The PDK used here is ASAP7 with modified .lib files: the timing, capacitance and power values were changed, while the .lef, .gds and wire RC files are unchanged. All results below are for the modified .lib, and differ from what the original PDK gives.

<file path="config.mk">
export PLATFORM = asap7
export DESIGN_NAME = wb_arbiter
export DESIGN_NICKNAME = d
export VERILOG_FILES = /design/src/rtl/core_pkg.sv /design/src/rtl/retire_counter.sv /design/src/rtl/wb_arbiter.sv
export SDC_FILE = /design/constraint.sdc
export NUM_CORES = 1
export LEC_CHECK = 0
export CAP_MARGIN = 20
export CORE_AREA = 1 1 15.3 15.5
export CORNER = WC
export CTS_BUF_LIST = BUFx16f_ASAP7_75t_R
export CTS_CLUSTER_SIZE = 8
export DETAILED_ROUTE_END_ITERATION = 10
export DIE_AREA = 0 0 16.3 16.5
export DONT_BUFFER_PORTS = 1
export HOLD_SLACK_MARGIN = 5.0
export MAX_ROUTING_LAYER = M5
export PLACE_DENSITY_LB_ADDON = 0.2
export SLEW_MARGIN = 20
export SYNTH_ARGS = -nofsm -noshare
export SYNTH_HDL_FRONTEND = slang
export SYNTH_SLANG_ARGS = --single-unit
export WC_NLDM_LIB_FILES = /design/modified/asap7sc7p5t_AO_RVT_SS_nldm_211120.lib /design/modified/asap7sc7p5t_INVBUF_RVT_SS_nldm_220122.lib /design/modified/asap7sc7p5t_OA_RVT_SS_nldm_211120.lib /design/modified/asap7sc7p5t_SIMPLE_RVT_SS_nldm_211120.lib /design/modified/asap7sc7p5t_SEQ_RVT_SS_nldm_220123.lib
</file>
<file path="constraint.sdc">
# times in ps, capacitances in fF
create_clock -name clk -period 658 [get_ports clk]
set_clock_uncertainty 15 [all_clocks]
set_input_delay 98.7 -clock clk [delete_from_list [all_inputs] [get_ports clk]]
set_output_delay 98.7 -clock clk [all_outputs]
set_load 0.5 [all_outputs]
</file>
<file path="src/rtl/core_pkg.sv">
// rtl/core_pkg.sv - shared core types: write-request struct, arbiter state, XLEN
package core_pkg;

  localparam int XLEN = 32;

  // Register-file write request; rd is the destination register.
  typedef struct packed {
    logic            valid;
    logic [XLEN-1:0] pc;
    logic [4:0]      rd;
    logic [XLEN-1:0] data;
  } wb_req_t;

  typedef enum logic {
    MEM_PRI  = 1'b0,
    MD_FORCE = 1'b1
  } arb_state_t;

endpackage

</file>
<file path="src/rtl/retire_counter.sv">
// rtl/retire_counter.sv - 64-bit enable-increment counter, also used for CSR instret
module retire_counter (
  input  logic        clk,
  input  logic        reset_n,
  input  logic        en,
  output logic [63:0] count
);

  // Wraps from all-ones to zero.
  always_ff @(posedge clk or negedge reset_n) begin
    if (!reset_n) begin
      count <= '0;
    end else if (en) begin
      count <= count + 64'd1;
    end
  end

endmodule

</file>
<file path="src/rtl/wb_arbiter.sv">
// rtl/wb_arbiter.sv - register-file write-port arbiter, mem vs mul/div; WB_STARVE_GUARD_EN enables md anti-starvation
module wb_arbiter
  import core_pkg::*;
#(
  parameter int unsigned STARVE_LIMIT = 4
) (
  input  logic            clk,
  input  logic            reset_n,
  input  logic            mem_valid,
  input  logic [XLEN-1:0] mem_pc,
  input  logic [4:0]      mem_reg,
  input  logic [XLEN-1:0] mem_data,
  output logic            mem_stall,
  input  logic            md_valid,
  input  logic [XLEN-1:0] md_pc,
  input  logic [4:0]      md_reg,
  input  logic [XLEN-1:0] md_data,
  output logic            md_stall,
  output logic [4:0]      wreg,
  output logic [XLEN-1:0] wdata,
  output logic            wen,
  output logic            retire_valid,
  output logic [XLEN-1:0] retire_pc,
  output logic [63:0]     retire_count
);

  wb_req_t mem_req;
  wb_req_t md_req;
  wb_req_t win;
  logic    mem_acc;
  logic    md_acc;
  logic    acc;

  assign mem_req = '{valid: mem_valid, pc: mem_pc, rd: mem_reg, data: mem_data};
  assign md_req  = '{valid: md_valid, pc: md_pc, rd: md_reg, data: md_data};

`ifdef WB_STARVE_GUARD_EN
  localparam logic [3:0] LIMIT = 4'(STARVE_LIMIT);

  arb_state_t state;
  logic [3:0] starve_cnt;

  always_comb begin
    mem_stall = mem_req.valid & md_req.valid & (state == MD_FORCE);
    md_stall  = md_req.valid & mem_req.valid & (state == MEM_PRI);
  end

  // Enter MD_FORCE on the edge where the stalled count reaches LIMIT, so md
  // wins on cycle LIMIT+1. MD_FORCE lasts one cycle: md either wins or left.
  always_ff @(posedge clk or negedge reset_n) begin
    if (!reset_n) begin
      state      <= MEM_PRI;
      starve_cnt <= '0;
    end else begin
      case (state)
        MEM_PRI: begin
          if (md_stall) begin
            if (starve_cnt != 4'hF) starve_cnt <= starve_cnt + 4'd1;
            if (({1'b0, starve_cnt} + 5'd1) >= {1'b0, LIMIT}) state <= MD_FORCE;
          end else begin
            starve_cnt <= '0;
          end
        end
        default: begin
          state      <= MEM_PRI;
          starve_cnt <= '0;
        end
      endcase
    end
  end
`else
  logic unused_cfg;
  assign unused_cfg = |4'(STARVE_LIMIT);

  always_comb begin
    mem_stall = 1'b0;
    md_stall  = md_req.valid & mem_req.valid;
  end
`endif

  assign mem_acc = mem_req.valid & ~mem_stall;
  assign md_acc  = md_req.valid & ~md_stall;
  assign acc     = mem_acc | md_acc;
  assign win     = mem_acc ? mem_req : md_req;

  always_ff @(posedge clk or negedge reset_n) begin
    if (!reset_n) begin
      wreg         <= '0;
      wdata        <= '0;
      wen          <= 1'b0;
      retire_valid <= 1'b0;
      retire_pc    <= '0;
    end else if (acc) begin
      wreg         <= win.rd;
      wdata        <= win.data;
      wen          <= (win.rd != 5'd0);
      retire_valid <= 1'b1;
      retire_pc    <= win.pc;
    end else begin
      wen          <= 1'b0;
      retire_valid <= 1'b0;
    end
  end

  retire_counter u_retire (
    .clk     (clk),
    .reset_n (reset_n),
    .en      (acc),
    .count   (retire_count)
  );

endmodule
</file>
<file path="asap7_excerpts/config.mk">
# From asap7/config.mk (excerpt)
# A value set with ?= is a default, which the design's own settings replace.
export DONT_USE_CELLS          = *x1p*_ASAP7* *xp*_ASAP7*
export DONT_USE_CELLS          += SDF* ICG*
export IO_PLACER_H             ?= M4
export IO_PLACER_V             ?= M5
export MIN_ROUTING_LAYER       ?= M2
export MIN_CLK_ROUTING_LAYER   ?= M4
export MAX_ROUTING_LAYER       ?= M7
</file>
<file path="asap7_excerpts/tech.lef">
# From asap7/lef/asap7_tech_1x_201209.lef (excerpt)
LAYER M1
  TYPE ROUTING ;
  DIRECTION VERTICAL ;
  PITCH 0.036 ;
  WIDTH 0.018 ;
END M1
LAYER M2
  TYPE ROUTING ;
  DIRECTION HORIZONTAL ;
  WIDTH 0.018 ;
  PITCH 0.045 0.036 ;
END M2
LAYER M3
  TYPE ROUTING ;
  DIRECTION VERTICAL ;
  PITCH 0.036 ;
  WIDTH 0.018 ;
END M3
LAYER M4
  TYPE ROUTING ;
  DIRECTION HORIZONTAL ;
  PITCH 0.048 ;
  WIDTH 0.024 ;
END M4
LAYER M5
  TYPE ROUTING ;
  DIRECTION VERTICAL ;
  PITCH 0.048 ;
  WIDTH 0.024 ;
END M5
LAYER M6
  TYPE ROUTING ;
  DIRECTION HORIZONTAL ;
  PITCH 0.064 ;
  WIDTH 0.032 ;
END M6
LAYER M7
  TYPE ROUTING ;
  DIRECTION VERTICAL ;
  PITCH 0.064 ;
  WIDTH 0.032 ;
  TYPE ROUTING ;
  DIRECTION VERTICAL ;
END M7
# From asap7/lef/asap7sc7p5t_28_R_1x_220121a.lef (excerpt)
SITE asap7sc7p5t
  CLASS CORE ;
  SIZE 0.054 BY 0.270 ;
END asap7sc7p5t
</file>
<file path="asap7_excerpts/setRC.tcl">
# From asap7/setRC.tcl (excerpt)
# kohm/um and fF/um, for estimates until the routed wires are extracted.
set_layer_rc -layer M2 -resistance 4.62311E-02 -capacitance 1.84542E-01
set_layer_rc -layer M3 -resistance 3.63251E-02 -capacitance 1.53955E-01
set_layer_rc -layer M4 -resistance 2.03083E-02 -capacitance 1.89434E-01
set_layer_rc -layer M5 -resistance 1.93005E-02 -capacitance 1.71593E-01
set_layer_rc -layer M6 -resistance 1.18619E-02 -capacitance 1.76146E-01
set_layer_rc -layer M7 -resistance 1.25311E-02 -capacitance 1.47030E-01
set_wire_rc -signal -resistance 3.23151E-02 -capacitance 1.73323E-01
set_wire_rc -clock -resistance 5.13971E-02 -capacitance 1.44549E-01
</file>
<file path="asap7_excerpts/modified/cells.lib">
/* modified .lib (not the original values) */
/* An excerpt, not the whole library; the values are the modified ones that the flow read. Cells:
   for some kinds of gate, the type with the most total area after synthesis of the first run. It
   also covers part of the worst setup path after layout of the first run. Some of that path's arcs
   have their delay table, with only the index points near the path's slews and loads. Of an arc's
   conditions, only those that set its delay on the path are kept. The other tables are samples, cut
   to their first index points. Units and nominal conditions, the same in each file, are given once.
   Other cells, attributes and tables are omitted. */
/* /design/modified/asap7sc7p5t_AO_RVT_SS_nldm_211120.lib (modified) */
library (asap7sc7p5t_AO_RVT_SS_nldm_211120) {
  delay_model : table_lookup;
  capacitive_load_unit (1,ff);
  leakage_power_unit : "1pW";
  time_unit : "1ps";
  voltage_unit : "1V";
  nom_voltage : 0.63;
  lu_table_template (delay_template_7x7_x1) {
    variable_1 : input_net_transition;
    variable_2 : total_output_net_capacitance;
  }
  cell (AO21x1_ASAP7_75t_R) {
    area : 0.08748;
    leakage_power () {
      value : 861.608;
    }
    pin (Y) {
      direction : output;
      function : "(A1 * A2) + (B)";
      timing () {
        related_pin : "A1";
        timing_sense : positive_unate;
        timing_type : combinational;
        cell_rise (delay_template_7x7_x1) {
          index_1 ("5, 10");
          index_2 ("0.72, 1.44, 2.88");
          values ( \
            "37.5315, 45.518, 60.2321", \
            "39.4521, 47.4433, 62.1553" \
          );
        }
      }
    }
    pin (A1) {
      direction : input;
      capacitance : 0.452765;
    }
    pin (A2) {
      direction : input;
      capacitance : 0.464862;
    }
    pin (B) {
      direction : input;
      capacitance : 0.465644;
    }
  }
}
/* /design/modified/asap7sc7p5t_INVBUF_RVT_SS_nldm_220122.lib (modified) */
library (asap7sc7p5t_INVBUF_RVT_SS_nldm_211120) {
  lu_table_template (delay_template_7x7_x1) {
    variable_1 : input_net_transition;
    variable_2 : total_output_net_capacitance;
  }
  cell (BUFx2_ASAP7_75t_R) {
    area : 0.0729;
    leakage_power () {
      value : 1546.44;
    }
    pin (Y) {
      direction : output;
      function : "A";
      timing () {
        related_pin : "A";
        timing_sense : positive_unate;
        timing_type : combinational;
        cell_rise (delay_template_7x7_x1) {
          index_1 ("5, 10");
          index_2 ("1.44, 2.88, 5.76");
          values ( \
            "24.8952, 30.2989, 40.1527", \
            "26.8303, 32.2581, 42.0105" \
          );
        }
      }
    }
    pin (A) {
      direction : input;
      capacitance : 0.4052;
    }
  }
  cell (INVx1_ASAP7_75t_R) {
    area : 0.04374;
    leakage_power () {
      value : 487.939;
    }
    pin (Y) {
      direction : output;
      function : "!A";
      timing () {
        related_pin : "A";
        timing_sense : negative_unate;
        timing_type : combinational;
        cell_rise (delay_template_7x7_x1) {
          index_1 ("5, 10");
          index_2 ("0.72, 1.44, 2.88");
          values ( \
            "10.5322, 15.5007, 25.3114", \
            "12.4078, 17.4106, 27.2326" \
          );
        }
      }
    }
    pin (A) {
      direction : input;
      capacitance : 0.607704;
    }
  }
}
/* /design/modified/asap7sc7p5t_OA_RVT_SS_nldm_211120.lib (modified) */
library (asap7sc7p5t_OA_RVT_SS_nldm_211120) {
  lu_table_template (delay_template_7x7_x1) {
    variable_1 : input_net_transition;
    variable_2 : total_output_net_capacitance;
  }
  cell (OA21x2_ASAP7_75t_R) {
    area : 0.10206;
    leakage_power () {
      value : 1397.58;
    }
    pin (Y) {
      direction : output;
      function : "(A1 * B) + (A2 * B)";
      timing () {
        related_pin : "A1";
        timing_sense : positive_unate;
        timing_type : combinational;
        cell_rise (delay_template_7x7_x1) {
          index_1 ("5, 10");
          index_2 ("1.44, 2.88, 5.76");
          values ( \
            "49.8255, 59.3992, 76.1089", \
            "52.3519, 61.9387, 78.6538" \
          );
        }
      }
    }
    pin (A1) {
      direction : input;
      capacitance : 0.513005;
    }
    pin (A2) {
      direction : input;
      capacitance : 0.542924;
    }
    pin (B) {
      direction : input;
      capacitance : 0.531608;
    }
  }
}
/* /design/modified/asap7sc7p5t_SIMPLE_RVT_SS_nldm_211120.lib (modified) */
library (asap7sc7p5t_SIMPLE_RVT_SS_nldm_211120) {
  lu_table_template (delay_template_7x7_x1) {
    variable_1 : input_net_transition;
    variable_2 : total_output_net_capacitance;
  }
  power_lut_template (power_template_7x7_x1) {
    variable_1 : input_transition_time;
    variable_2 : total_output_net_capacitance;
  }
  cell (AND2x2_ASAP7_75t_R) {
    area : 0.08748;
    leakage_power () {
      value : 1942.28;
    }
    pin (Y) {
      direction : output;
      function : "(A * B)";
      timing () {
        related_pin : "A";
        timing_sense : positive_unate;
        timing_type : combinational;
        cell_rise (delay_template_7x7_x1) {
          index_1 ("5, 10");
          index_2 ("1.44, 2.88");
          values ( \
            "39.0976, 46.9371", \
            "41.0678, 48.9035" \
          );
        }
      }
    }
    pin (A) {
      direction : input;
      capacitance : 0.447496;
    }
    pin (B) {
      direction : input;
      capacitance : 0.490388;
    }
  }
  cell (NAND2x1_ASAP7_75t_R) {
    area : 0.08748;
    leakage_power () {
      value : 448.756;
    }
    pin (Y) {
      direction : output;
      function : "(!A) + (!B)";
      timing () {
        related_pin : "A";
        timing_sense : negative_unate;
        timing_type : combinational;
        cell_rise (delay_template_7x7_x1) {
          index_1 ("5, 10, 20");
          index_2 ("0.72, 1.44");
          values ( \
            "19.3231, 25.4502", \
            "21.4456, 27.6253", \
            "26.0124, 32.1546" \
          );
        }
      }
    }
    pin (A) {
      direction : input;
      capacitance : 0.739919;
    }
    pin (B) {
      direction : input;
      capacitance : 0.739555;
    }
  }
  cell (NOR2x1_ASAP7_75t_R) {
    area : 0.08748;
    leakage_power () {
      value : 649.214;
    }
    pin (Y) {
      direction : output;
      function : "(!A * !B)";
      timing () {
        related_pin : "A";
        timing_sense : negative_unate;
        timing_type : combinational;
        cell_rise (delay_template_7x7_x1) {
          index_1 ("5, 10");
          index_2 ("0.72, 1.44, 2.88");
          values ( \
            "18.2676, 24.3592, 36.4095", \
            "20.4056, 26.5424, 38.6422" \
          );
        }
      }
    }
    pin (A) {
      direction : input;
      capacitance : 0.977813;
    }
    pin (B) {
      direction : input;
      capacitance : 0.99388;
    }
  }
  cell (OR3x1_ASAP7_75t_R) {
    area : 0.08748;
    leakage_power () {
      value : 576.835;
    }
    pin (Y) {
      direction : output;
      function : "(A) + (B) + (C)";
      internal_power () {
        related_pin : "C";
        rise_power (power_template_7x7_x1) {
          index_1 ("5, 10, 20");
          index_2 ("0.72, 1.44");
          values ( \
            "0.126784, 0.131332", \
            "0.12425, 0.128799", \
            "0.118035, 0.121864" \
          );
        }
      }
    }
    pin (A) {
      direction : input;
      capacitance : 0.560163;
    }
    pin (B) {
      direction : input;
      capacitance : 0.521121;
    }
    pin (C) {
      direction : input;
      capacitance : 0.521652;
    }
  }
  cell (OR4x2_ASAP7_75t_R) {
    area : 0.11664;
    pin (Y) {
      direction : output;
      function : "(A) + (B) + (C) + (D)";
      timing () {
        related_pin : "D";
        timing_sense : positive_unate;
        timing_type : combinational;
        cell_fall (delay_template_7x7_x1) {
          index_1 ("80, 160");
          index_2 ("1.44, 2.88, 5.76");
          values ( \
            "73.3147, 79.8392, 89.963", \
            "80.584, 87.3952, 97.9027" \
          );
        }
      }
    }
    pin (A) {
      direction : input;
      capacitance : 0.563453;
    }
    pin (B) {
      direction : input;
      capacitance : 0.517923;
    }
    pin (C) {
      direction : input;
      capacitance : 0.515504;
    }
    pin (D) {
      direction : input;
      capacitance : 0.533751;
    }
  }
  cell (OR5x1_ASAP7_75t_R) {
    area : 0.11664;
    pin (Y) {
      direction : output;
      function : "(A) + (B) + (C) + (D) + (E)";
      timing () {
        related_pin : "D";
        timing_sense : positive_unate;
        timing_type : combinational;
        cell_fall (delay_template_7x7_x1) {
          index_1 ("40, 80, 160");
          index_2 ("0.72, 1.44");
          values ( \
            "67.5627, 73.8634", \
            "72.6098, 78.9158", \
            "79.2693, 85.8365" \
          );
        }
      }
      timing () {
        related_pin : "E";
        timing_sense : positive_unate;
        timing_type : combinational;
        cell_fall (delay_template_7x7_x1) {
          index_1 ("20, 40");
          index_2 ("0.72, 1.44, 2.88, 5.76, 11.52, 23.04");
          values ( \
            "65.6049, 71.9073, 81.8541, 97.9374, 125.455, 176.286", \
            "68.3491, 74.6481, 84.6213, 100.685, 128.218, 179.033" \
          );
        }
      }
    }
    pin (A) {
      direction : input;
      capacitance : 0.492719;
    }
    pin (B) {
      direction : input;
      capacitance : 0.443434;
    }
    pin (C) {
      direction : input;
      capacitance : 0.441858;
    }
    pin (D) {
      direction : input;
      capacitance : 0.443163;
    }
    pin (E) {
      direction : input;
      capacitance : 0.481103;
    }
  }
  cell (TIEHIx1_ASAP7_75t_R) {
    area : 0.04374;
    leakage_power () {
      value : 0.530404;
    }
    pin (H) {
      direction : output;
      function : "1";
    }
  }
  cell (XNOR2x1_ASAP7_75t_R) {
    area : 0.17496;
    pin (Y) {
      direction : output;
      function : "(A * B) + (!A * !B)";
      timing () {
        related_pin : "B";
        timing_sense : negative_unate;
        timing_type : combinational;
        when : "!A";
        cell_rise (delay_template_7x7_x1) {
          index_1 ("20, 40");
          index_2 ("0.72, 1.44");
          values ( \
            "15.8216, 19.837", \
            "19.2789, 23.9074" \
          );
        }
      }
    }
    pin (A) {
      direction : input;
      capacitance : 1.30951;
    }
    pin (B) {
      direction : input;
      capacitance : 1.3178;
    }
  }
  cell (XNOR2x2_ASAP7_75t_R) {
    area : 0.16038;
    leakage_power () {
      value : 2328.77;
    }
    pin (Y) {
      direction : output;
      function : "(A * B) + (!A * !B)";
      internal_power () {
        related_pin : "B";
        when : "!A";
        rise_power (power_template_7x7_x1) {
          index_1 ("5, 10");
          index_2 ("1.44, 2.88");
          values ( \
            "0.451655, 0.458099", \
            "0.447522, 0.45383" \
          );
        }
      }
    }
    pin (A) {
      direction : input;
      capacitance : 0.84806;
    }
    pin (B) {
      direction : input;
      capacitance : 0.807264;
    }
  }
}
/* /design/modified/asap7sc7p5t_SEQ_RVT_SS_nldm_220123.lib (modified) */
library (asap7sc7p5t_SEQ_RVT_SS_nldm_220123) {
  lu_table_template (delay_template_7x7) {
    variable_1 : input_net_transition;
    variable_2 : total_output_net_capacitance;
  }
  power_lut_template (passive_power_template_7x1) {
    variable_1 : input_transition_time;
  }
  cell (DFFASRHQNx1_ASAP7_75t_R) {
    area : 0.37908;
    leakage_power () {
      value : 2442.68;
    }
    pin (QN) {
      direction : output;
      function : "IQN";
      timing () {
        related_pin : "CLK";
        timing_sense : non_unate;
        timing_type : rising_edge;
        cell_fall (delay_template_7x7) {
          index_1 ("10, 20");
          index_2 ("2.88, 5.76, 11.52");
          values ( \
            "140.648, 167.96, 211.454", \
            "145.546, 172.871, 216.338" \
          );
        }
      }
    }
    pin (CLK) {
      direction : input;
      capacitance : 0.507759;
      internal_power () {
        when : "(!D * !RESETN * !SETN * !QN)";
        rise_power (passive_power_template_7x1) {
          index_1 ("5, 10, 20");
          values ( \
            "0.233495, 0.231766, 0.229027" \
          );
        }
      }
    }
    pin (D) {
      direction : input;
      capacitance : 0.617539;
    }
    pin (RESETN) {
      direction : input;
      capacitance : 0.823709;
    }
    pin (SETN) {
      direction : input;
      capacitance : 1.2009;
    }
    ff (IQN,IQNN) {
      clear : "!SETN";
      clocked_on : "CLK";
      next_state : "!D";
      preset : "!RESETN";
    }
  }
}
</file>
Results with the modified .lib:
* Word-level counts from Yosys, hierarchy flattened
Cells that the tools add are included.
** Storage, ports and cells
- Word-level logic and storage cells :: 15
- Input bits :: 142
- Flip-flop bits (word level) :: 135
- Output and inout port bits :: 137
** Operators by class
- Add/sub/neg operators :: 1
- Muxes and demuxes :: 3
- Bitwise gates (word level) :: 4
- Reduce and logical (&&, ||, !) cells :: 1
** Operators with widths (count)
- $mux W69 :: 1
- $add A64 B1 Y64 const B :: 1
- $reduce_bool A5 Y1 :: 1
- $and A1 B1 Y1 :: 2
- $mux W1 :: 2
- $not A1 Y1 :: 1
- $or A1 B1 Y1 :: 1

* Longest topological paths before layout
Gate-level depths: netlist of the first run.
- Word-level depth :: 5
- Depth in mapped cells :: 7
- Mapped depth without buffers :: 5

* Hierarchy
Synthesis of the first run repeated with hierarchy kept, for this count alone.
** Second synthesis, totals
- Cell total of the unflattened synthesis :: 804
- Area, all modules :: 110.954 sq um
** Modules (own cells, without submodules)
- wb_arbiter :: area an instance 59.064 sq um, seq. area each 26.915 sq um, cells each 463, instances 1
- retire_counter :: area an instance 51.890 sq um, seq. area each 24.261 sq um, cells each 341, instances 1

* Worst setup path after synthesis of the first run
Ideal clock, no wire load.
- Kind :: flip-flop to flip-flop
- From :: register u_retire.count[12]
- To :: register u_retire.count[43]
- Arrival :: 478.4 ps
- Period minus slack after synthesis :: 542.6 ps
- Setup slack :: 115.4 ps
- Buffers on the path :: 2
- Setup time :: 49.2 ps
- Stages on the path, launching flop included :: 8
- Data required time :: 593.8 ps
- Path through :: DFFASRHQNx1 > BUFx6f > OR4x2 > OR5x1 > OR5x1 > BUFx6f > OR5x1 > XNOR2x1
** On the way
- Word-level cells in the longest chain between the ends :: 1
** RTL lines
- start: declaration :: line retire_counter.sv:6 : output logic [63:0] count
- start signal: assignment :: line retire_counter.sv:14 : count <= count + 64'd1;
- $add A64 B1 Y64 :: line retire_counter.sv:14
Every way passes these cells.
A chain may end at the register's enable or synchronous reset.

* Worst setup path in the final report of the first run
- From :: register u_retire.count[18]
- To :: register u_retire.count[43]
The elaborated chain is that of the path after synthesis.

* Use of the excerpt's cells after synthesis of the first run
** Cells by type
- DFFASRHQNx1 :: count 135, area 51.176 sq um
- XNOR2x2 :: count 57, area 9.142 sq um
- OR3x1 :: count 96, area 8.398 sq um
- OA21x2 :: count 68, area 6.940 sq um
- NOR2x1 :: count 76, area 6.648 sq um
- AND2x2 :: count 72, area 6.299 sq um
- INVx1 :: count 138, area 6.036 sq um
- BUFx2 :: count 38, area 2.770 sq um
- OR5x1 :: count 23, area 2.683 sq um
- OR4x2 :: count 10, area 1.166 sq um
- XNOR2x1 :: count 3, area 0.525 sq um
- AO21x1 :: count 4, area 0.350 sq um
- NAND2x1 :: count 2, area 0.175 sq um
- TIEHIx1 :: count 1, area 0.044 sq um
- types not in the excerpt (9) :: count 73, area 7.363 sq um
- all cells :: count 796, area 109.714 sq um

* Cell delays on the worst setup path of the routed design of the first run
Extracted parasitics: loads include the wires, and delays are computed at the effective capacitance, not at the whole load.
** Start of the path
- Kind :: flip-flop to flip-flop
- Clock arrival at the launching flip-flop :: 79.3 ps
** Arc by arc
- DFFASRHQNx1 :: pins CLK to QN, edge in and out rise to fall, wire delay to the input 0.0 ps, input transition 17.8 ps, fanout 7, load capacitance 4.56 fF, cell delay 160.3 ps, output arrival 239.6 ps
- OR4x2 :: pins D to Y, edge in and out fall to fall, wire delay to the input 0.3 ps, input transition 105.5 ps, fanout 2, load capacitance 1.21 fF, cell delay 74.6 ps, output arrival 314.5 ps
- OR5x1 :: pins E to Y, edge in and out fall to fall, wire delay to the input 0.1 ps, input transition 23.9 ps, fanout 3, load capacitance 2.05 fF, cell delay 76.5 ps, output arrival 391.0 ps
- OR5x1 :: pins E to Y, edge in and out fall to fall, wire delay to the input 0.4 ps, input transition 37.6 ps, fanout 8, load capacitance 6.35 fF, cell delay 102.5 ps, output arrival 493.9 ps
- OR5x1 :: pins D to Y, edge in and out fall to fall, wire delay to the input 1.4 ps, input transition 76.7 ps, fanout 1, load capacitance 1.39 fF, cell delay 78.1 ps, output arrival 573.4 ps
- XNOR2x1 :: pins B to Y, edge in and out fall to rise, wire delay to the input 0.1 ps, input transition 31.1 ps, fanout 1, load capacitance 0.65 fF, cell delay 17.3 ps, output arrival 590.8 ps
** At the end point
- Arrival :: 590.9 ps
- Data required time :: 675.4 ps
- Setup slack :: 84.6 ps

Results with the modified .lib:
==> results of run 1 <==
-- critical path, stage by stage (launching register included) --
cell and delay, ps:
DFFASRHQNx1 160, OR4x2 75, OR5x1 76, OR5x1 103, OR5x1 78, XNOR2x1 17
-- routing by layer --
| metal | vias to the layer above | part of all wire, % | routed length (um) |
|---|---|---|---|
| M3 | 582 | 41 | 994 |
| M1 | 2678 | - | - |
| M2 | 4039 | 34 | 816 |
| M5 | 0 | 9.6 | 232 |
| M6 | 0 | 0 | 0 |
| M4 | 179 | 16 | 380 |
| M7 | - | 0 | 0 |
-- stage by stage --
stage	std cells	hold WS [ps]	setup slack [ps]	area [um^2]
3_5_place_dp	1001	49.8	89.6	116
2_1_floorplan	930	46.1	115	116
4_1_cts	1034	22.7	84.4	123
5_1_grt	1037	9.38	71.5	124
3_3_place_gp	1001	49.8	93.9	116
6_report	1037	12.4	84.6	124
-- state kept, by name (all words and copies together), names as in the netlist --
| register | cells |
|---|---|
| retire_pc | 32 |
| retire_valid | 1 |
| u_retire.count | 64 |
| wdata | 32 |
| wen | 1 |
| wreg | 5 |
-- kinds of logic (layout without fill, tap and decap cells) --
| family | count (synthesis) | in the layout | synth area share [%] |
|---|---|---|---|
| simple gates | 343 | 343 | 28.9 |
| compound gates | 77 | 77 | 7.18 |
| buf+inv | 179 | 180 | 8.37 |
| other cells | 2 | 136 | 0.0797 |
| xor+xnor | 60 | 60 | 8.81 |
| flops | 135 | 135 | 46.6 |
-- placed cells by master (no fill, tap or decap), types with 2 or more instances in the layout --
cell type / instances
NAND2x1: 2
BUFx16f: 17
OR3x1: 96
OA211x2: 2
XNOR2x1: 3
INVx5: 3
BUFx3: 5
AO21x1: 4
OR5x1: 23
OR4x1: 45
OA21x2: 68
TIEHIx1: 135
OR2x4: 2
XNOR2x2: 57
DFFASRHQNx1: 135
INVx1: 139
INVx4: 6
BUFx24: 2
AND2x2: 72
INVx2: 2
INVx3: 3
OR2x2: 16
NOR2x1: 76
OR4x2: 10
OAI21x1: 3
-- layout make-up --
class | count | area share, %
clock inverters | 15 | 0.953
clock buffers | 17 | 4.40
multi-input cells | 480 | 39.8
inverters | 138 | 4.89
tie cells | 136 | 4.80
well taps | 106 | 2.49
repair buffers | 10 | 1.40
flip-flops and latches | 135 | 41.3
-- report_power, final --
| part | switching, W | total [W] | internal (W) |
|---|---|---|---|
| combinational | 0.0000470 | 0.000116 | 0.0000690 |
| clock | 0.0000919 | 0.000312 | 0.000220 |
| sequential | 0.0000231 | 0.000234 | 0.000210 |
-- path summary, 6_finish.rpt --
check	start	endpoint
setup / recovery	u_retire.count[18]	u_retire.count[43]
hold / removal	reset_n	u_retire.count[57]
setup reg to reg	u_retire.count[18]	u_retire.count[43]
hold reg to reg	u_retire.count[63]	u_retire.count[63]
max in group asynchronous	reset_n	retire_pc[14]
min in group clk	mem_pc[16]	retire_pc[16]
==> results.toml, run 1 <==
[status]
status = "completed"

[clock_network]
root_buffer = "BUFx16f"
clk_latency_ps = 81
h-tree-depth = 4
cts.clk_slew.worst_paths_ps = 19
clockBufferDepth = 2
cts_setup_buffers = 0
numCtsBuffers = 17
cts_tree = "built"
clock-sinks = 135
cts_hold_buf = 1

[final_layout]
diodes = 0
final_nets = 1060
multi_input_area_um2 = 49.3
drive_gt1_share_pct = 28.9
regArea_um2 = 51.2
utilization_pct = 60.7
area_growth_pct = 12.9
fillers = 1100

[grt]
grt_usage_pct = 14.0
grt_busiest_layer = "M2"
m4_usage_pct = 5.98
use_m2_pct = 23.9
use_m3_pct = 17.9
grt_pass1_wl_mm = 3.63
grt_max_degree = 139
grt_overflow = 0
grt_pass1_vias = 6784

[synth]
synth.top_cells.by_count = "INVx1, DFFASRHQNx1, OR3x1"
syn_area_um2 = 110
synthTopCellsByArea = "DFFASRHQNx1, XNOR2x2, OR3x1, OA21x2, NOR2x1"
synthFlopType = "DFFASRHQNx1"
yosys_warnings = 1
synth_cell_types = 23
async_flop_share_pct = 100
yosysSeqAreaShare_pct = 46.6
synthCells = 796
synth_top_area_share_pct = 46.6
syn_area_per_cell_um2 = 0.138
yosysMostFrequentCell = "INVx1"
synth_seq_cells = 135
synth_top_area_cell = "DFFASRHQNx1"

[timing]
max_slew_margin_pct = 43.5
rsz0062_at_grt = "no"
post-route-period-util_pct = 87.1
finalMaxSlewViolations = 0
tns_ps = 0
finalSetupViolCount = 0
fin_crit_ps = 573
fmax_mhz = 1740
hold_violations = 0
worst_pin_slew_ps = 181

[critical_path]
r2r_setup_slack_ps = 85
cp-start-kind = "flop"
rr_worst_depth = 5
crit_arrival_ps = 591
crit_required_ps = 675
crit_fanout = 8
critPathKind = "flop to flop"
endpoint_kind = "flop"

[floorplanning]
initial_utilization_pct = 53.8
core_um2 = 204
num_rows = 53
die_h_um = 16.5
die_w_um = 16.3
io_pins = 279
dieArea_um2 = 269

[place]
io_buffers = 0
dp_hpwl_mm = 1.81
gp_congestion = 0.588

[pwr]
p_per_area_mw_per_mm2 = 5340
peakVddDrop_mv = 1.94
leakagePower_nw = 729
finalPower_w = 0.000662

[routing]
routedWlPerCell_um = 2.34
antenna_left = 0
viasPerCell = 7.21
drt_first_pass_iters = 3
drt-initial-drc-count = 230
num_vias = 7478
drt-total-wl_mm = 2.42
drc_errors = 0

[worst_hold_path]
hp-class = "input pin to asynchronous set/reset pin"

[flow_run]
drv_cap = 0
Power figures use the tool's default switching activity.
==> inputs of run 2 (changes only) <==
==> constraint.sdc (replaced) <==
# times in ps, capacitances in fF
create_clock -name clk -period 658 [get_ports clk]
set_clock_uncertainty 15 [all_clocks]
set_input_delay 131.6 -clock clk [delete_from_list [all_inputs] [get_ports clk]]
set_output_delay 131.6 -clock clk [all_outputs]
set_load 0.5 [all_outputs]
Results with the modified .lib:
==> results.toml, run 2 (synthesized netlist as in run 1, its figures left out) <==
[routing]
viasPerCell = 7.15
num_vias = 7408
drt_first_pass_iters = 4
drt-initial-drc-count = 193
m4_length_um = 399
wl_m2_um = 816
routedWlPerCell_um = 2.32
drc_errors = 0
routed.top_layer = "M5"
m3_length_um = 974
drt-total-wl_mm = 2.40
antenna_left = 0

[floorplanning]
die_h_um = 16.5
io_pins = 279
initial_utilization_pct = 53.8
core_um2 = 204
num_rows = 53
dieArea_um2 = 269
die_w_um = 16.3

[critical_path]
crit_required_ps = 674
cp-start-kind = "flop"
r2r-start = "u_retire.count[18]"
crit_arrival_ps = 589
critPathKind = "flop to flop"
endpoint_kind = "flop"
critPathLaunch = "u_retire.count[18]"
rr_worst_depth = 5
crit_fanout = 8
setup.worst_path.end = "u_retire.count[43]"
r2r_setup_slack_ps = 85
reg2reg_to = "u_retire.count[43]"

[final_layout]
final_nets = 1060
largest_reg_flops = 64
regMostFlops = "u_retire.count"
drive_gt1_share_pct = 29.0
diodes = 0
utilization_pct = 60.7
finalNonFillerCells = 1036
layout_commonest_cell = "INVx1"
fin_area_um2 = 124
reg.largest.list = "u_retire.count (64), retire_pc (32), wdata (32)"
final_cell_mix = "INVx1, DFFASRHQNx1, TIEHIx1"
area_growth_pct = 12.9

[timing]
tns_ps = 0
finalSetupViolCount = 0
post-route-period-util_pct = 87.1
fin_crit_ps = 573
rsz0062_at_grt = "no"
worst_pin_slew_ps = 134
hold_violations = 0
finalMaxSlewViolations = 0
fmax_mhz = 1750
max_slew_margin_pct = 58.3

[pwr]
finalPower_w = 0.000661
leakagePower_nw = 730
peakVddDrop_mv = 2.37
p_per_area_mw_per_mm2 = 5340

[worst_hold_path]
hp-class = "input pin to asynchronous set/reset pin"

[clock_network]
cts_hold_buf = 1
numCtsBuffers = 17
cts_tree = "built"
h-tree-depth = 4
clockBufferDepth = 2
cts_setup_buffers = 0
root_buffer = "BUFx16f"
clk_latency_ps = 79
clock-sinks = 135
cts.clk_slew.worst_paths_ps = 18

[grt]
grt_pass1_vias = 6816
grt_overflow = 0
grt_max_degree = 139
grt_usage_pct = 14.1
grt_pass1_wl_mm = 3.65

[place]
dp_hpwl_mm = 1.79
place_inst = 1002
io_buffers = 0
gp_congestion = 0.583
place_area_um2 = 116

[status]
status = "completed"

[flow_run]
drv_cap = 0
==> run 2: through the flow <==
stage	setup WS (ps)	hold slack [ps]
final	85.1	18.8
after global routing	67.6	22.7
after CTS	85.0	55.9
after global placement	94.2	82.7
after detailed placement	85.3	82.7
after floorplan	115	79.0
==> run 2: worst min path at each step <==
stage	startpoint	to	slack, ps	cells past startpoint
6_report	reset_n	u_retire.count[57]	19	1
5_1_grt	reset_n	u_retire.count[61]	23	1
4_1_cts	mem_pc[16]	retire_pc[16]	56	1
3_5_place_dp	reset_n	u_retire.count[57]	83	0
3_3_place_gp	reset_n	u_retire.count[57]	83	0
2_1_floorplan	reset_n	retire_pc[0]	79	0
==> run 2: per-layer routing <==
layer	track usage, %	vias to the layer above
M1	-	2678
M2	24.4	3937
M3	18.3	628
M4	5.73	165
M5	5.71	0
M6	-	0
M7	-	-
==> run 2: worst max-delay path: stages, from the launching register on <==
cell and delay [ps]:
DFFASRHQNx1 159, OR4x2 75, OR5x1 76, OR5x1 103, OR5x1 79, XNOR2x1 18
==> run 2: area by class of cell <==
type,instances,area (um^2)
fill,1101,80.1
sequential,135,51.2
multi-input combinational,480,49.3
inverter,138,6.07
tie,136,5.95
clock buffer,17,5.45
tap,106,3.09
timing repair buffer,10,1.75
clock inverter,14,1.15
==> run 2: where the power goes <==
| part | switching (W) | internal, W |
|---|---|---|
| Clock | 0.0000916 | 0.000220 |
| Sequential | 0.0000235 | 0.000210 |
| Combinational | 0.0000465 | 0.0000689 |
| Total | 0.000162 | 0.000499 |
==> inputs of run 3 (changes only) <==
--- a/config.mk
+++ b/config.mk
@@ -5,19 +5,21 @@
 export SDC_FILE = /design/constraint.sdc
 export NUM_CORES = 1
 export LEC_CHECK = 0
+export BUFFER_PORTS_ARGS = -buffer_cell BUFx2_ASAP7_75t_R
 export CAP_MARGIN = 20
-export CORE_AREA = 1 1 15.3 15.5
+export CORE_AREA = 1 1 15.6 15.8
 export CORNER = WC
 export CTS_BUF_LIST = BUFx16f_ASAP7_75t_R
 export CTS_CLUSTER_SIZE = 8
 export DETAILED_ROUTE_END_ITERATION = 10
-export DIE_AREA = 0 0 16.3 16.5
-export DONT_BUFFER_PORTS = 1
+export DIE_AREA = 0 0 16.6 16.8
 export HOLD_SLACK_MARGIN = 5.0
 export MAX_ROUTING_LAYER = M5
 export PLACE_DENSITY_LB_ADDON = 0.2
 export SLEW_MARGIN = 20
 export SYNTH_ARGS = -nofsm -noshare
 export SYNTH_HDL_FRONTEND = slang
+export SYNTH_HIERARCHICAL = 1
+export SYNTH_MINIMUM_KEEP_SIZE = 0
 export SYNTH_SLANG_ARGS = --single-unit
 export WC_NLDM_LIB_FILES = /design/modified/asap7sc7p5t_AO_RVT_SS_nldm_211120.lib /design/modified/asap7sc7p5t_INVBUF_RVT_SS_nldm_220122.lib /design/modified/asap7sc7p5t_OA_RVT_SS_nldm_211120.lib /design/modified/asap7sc7p5t_SIMPLE_RVT_SS_nldm_211120.lib /design/modified/asap7sc7p5t_SEQ_RVT_SS_nldm_220123.lib
Results with the modified .lib:
==> results.toml, run 3 <==
[status]
status = "completed"

[critical_path]
crit_fanout = 12
critPathSlowestCell = "DFFASRHQNx1"
crit_required_ps = 676
critPathKind = "flop to flop"
crit_family = "simple AND/OR/NAND/NOR gates"
endpoint_kind = "flop"
crit_arrival_ps = 580
cp-start-kind = "flop"
cpMostUsedCell = "OR4x1"
cpPeakStageDelay_ps = 163
path_cells = "OR4x1 > OR3x1 > OR4x1 > OR5x1 > XNOR2x1"
cp.buffers_inverters = 0

[synth]
synthCells = 804
yosysMostFrequentCell = "INVx1"
synth_top_area_share_pct = 46.1
yosys_warnings = 33
synth_cell_types = 24
yosysSeqAreaShare_pct = 46.1
synth_top_area_cell = "DFFASRHQNx1"
synth.top_cells.by_count = "INVx1, DFFASRHQNx1, OR3x1"
synth_seq_cells = 135
syn_area_um2 = 111
syn_area_per_cell_um2 = 0.138
synthFlopType = "DFFASRHQNx1"
synthTopCellsByArea = "DFFASRHQNx1, OR3x1, XNOR2x2, OA21x2, NOR2x1"
async_flop_share_pct = 100

[final_layout]
reg.largest.list = "u_retire/count (64), retire_pc (32), wdata (32)"
final_nets = 1351
final_cell_mix = "BUFx2, INVx1, DFFASRHQNx1, TIEHIx1, OR3x1"
fillers = 1204
finalNonFillerCells = 1330
drive_gt1_share_pct = 43.7
largest_reg_flops = 64
regMostFlops = "u_retire/count"
area_growth_pct = 31.3
diodes = 0
layout_commonest_cell = "BUFx2"

[flow_run]
drv_cap = 0

[floorplanning]
io_pins = 279
core_um2 = 212
die_w_um = 16.6
dieArea_um2 = 279
die_h_um = 16.8
initial_utilization_pct = 52.4
num_rows = 54

[place]
io_buffers = 277
dp_hpwl_mm = 2.13
place_inst = 1298
gp_congestion = 0.662

[timing]
hold_violations = 0
finalSetupViolCount = 0
rsz0062_at_grt = "no"
finalMaxSlewViolations = 0
fin_crit_ps = 562
max_slew_margin_pct = 30.9
tns_ps = 0
fmax_mhz = 1780
post-route-period-util_pct = 85.4
worst_pin_slew_ps = 221
hold_slack_ps = 40.6

[grt]
grt_pass1_vias = 8189
grt_usage_pct = 15.6
grt_max_degree = 74
grt_overflow = 0
grt_pass1_wl_mm = 4.26

[clock_network]
cts_resized = 0
clock-sinks = 135
cts_tree = "built"
h-tree-depth = 4
cts_setup_buffers = 0
numCtsBuffers = 17
root_buffer = "BUFx16f"
clockBufferDepth = 2
clk_latency_ps = 79
cts.clk_slew.worst_paths_ps = 17
cts_hold_buf = 0

[routing]
drt-total-wl_mm = 2.79
viasPerCell = 6.67
antenna_left = 0
drt-initial-drc-count = 215
drc_errors = 0
routedWlPerCell_um = 2.10
num_vias = 8875
drt_first_pass_iters = 4

[pwr]
p_per_area_mw_per_mm2 = 4890
peakVddDrop_mv = 2.37
leakagePower_nw = 945

[worst_hold_path]
hp-class = "input pin to asynchronous set/reset pin"
-- run 3: changes by cell type in the layout (fill, tap and decap cells not counted), moves of 3 or more --
cell     change
BUFx2      +274
BUFx3        +5
BUFx6f       +5
INVx4        -3
OAI21x1      -3
OR3x1       +13
OR4x1       +16
OR4x2        -8
OR5x1        -7
XNOR2x1      +9
XNOR2x2      -7
-- run 3: cells by family (layout without fill, tap and decap cells) --
family / Yosys count / after routing / synth area share (%)
and+or+nand+nor: 354 / 354 / 29.3
buffers and inverters: 176 / 461 / 8.29
DFF: 135 / 135 / 46.1
AOI/OAI and AO/OA: 74 / 74 / 7.06
xor gates and xnor gates: 62 / 62 / 9.12
other: 3 / 136 / 0.118
-- run 3: worst paths after layout --
path                                     from                  to  slack (ps)  depth (start not counted)
setup / recovery            u_retire/count[7]  u_retire/count[38]          96                          5
hold / removal                        reset_n  u_retire/count[45]          41                          1
setup reg to reg            u_retire/count[7]  u_retire/count[38]          96                          5
hold reg to reg            u_retire/count[54]  u_retire/count[55]         116                          2
max in group asynchronous             reset_n       retire_pc[17]         403                          2
min in group clk                     md_valid        retire_valid          74                          2
-- run 3: report_power, final --
group	internal [W]	switching (W)	leakage [nW]
Sequential	0.000209	0.0000221	217
Combinational	0.000105	0.0000606	617
Clock	0.000220	0.0000947	111
Total	0.000534	0.000177	945
-- run 3: cell type report --
class,count,area [um^2],share of cell area (%)
Clock buffer,17,5.45,3.74
Clock inverter,15,1.59,1.09
Inverter,138,6.07,4.16
Multi-Input combinational cell,490,50.4,34.6
Sequential cell,135,51.2,35.1
Tap cell,108,3.15,2.16
Tie cell,136,5.95,4.08
Timing Repair Buffer,291,21.8,15.0
-- run 3: through the flow --
stage / cell area, um^2 / utilization, % / power, W / worst slack (ps)
finish: 146 / 68.8 / 0.000712 / 95.9
global route: 146 / 68.8 / 0.000730 / 88.7
CTS: 146 / 68.8 / 0.000713 / 105
detailed placement: 139 / 65.4 / 0.000400 / 106
global placement: 139 / 65.4 / 0.000398 / 116
floorplan: 117 / - / 0.000336 / 53.0
-- run 3: metal layers --
metal	wire length [um]	vias to the layer above	GRT usage (%)	part of all wire (%)
M7	0	-	-	0
M6	0	0	-	0
M5	236	0	6.15	8.5
M4	373	208	4.28	13
M3	1230	765	21.5	44
M2	950	4639	27.9	34
M1	-	3263	-	-
-- run 3: worst register-to-register path, delay by kind of cell, from the launching register on --
| kind | cells | stage delay [ps] |
|---|---|---|
| AND/OR/NAND/NOR | 4 | 321 |
| flip-flops | 1 | 163 |
| XOR/XNOR | 1 | 19 |
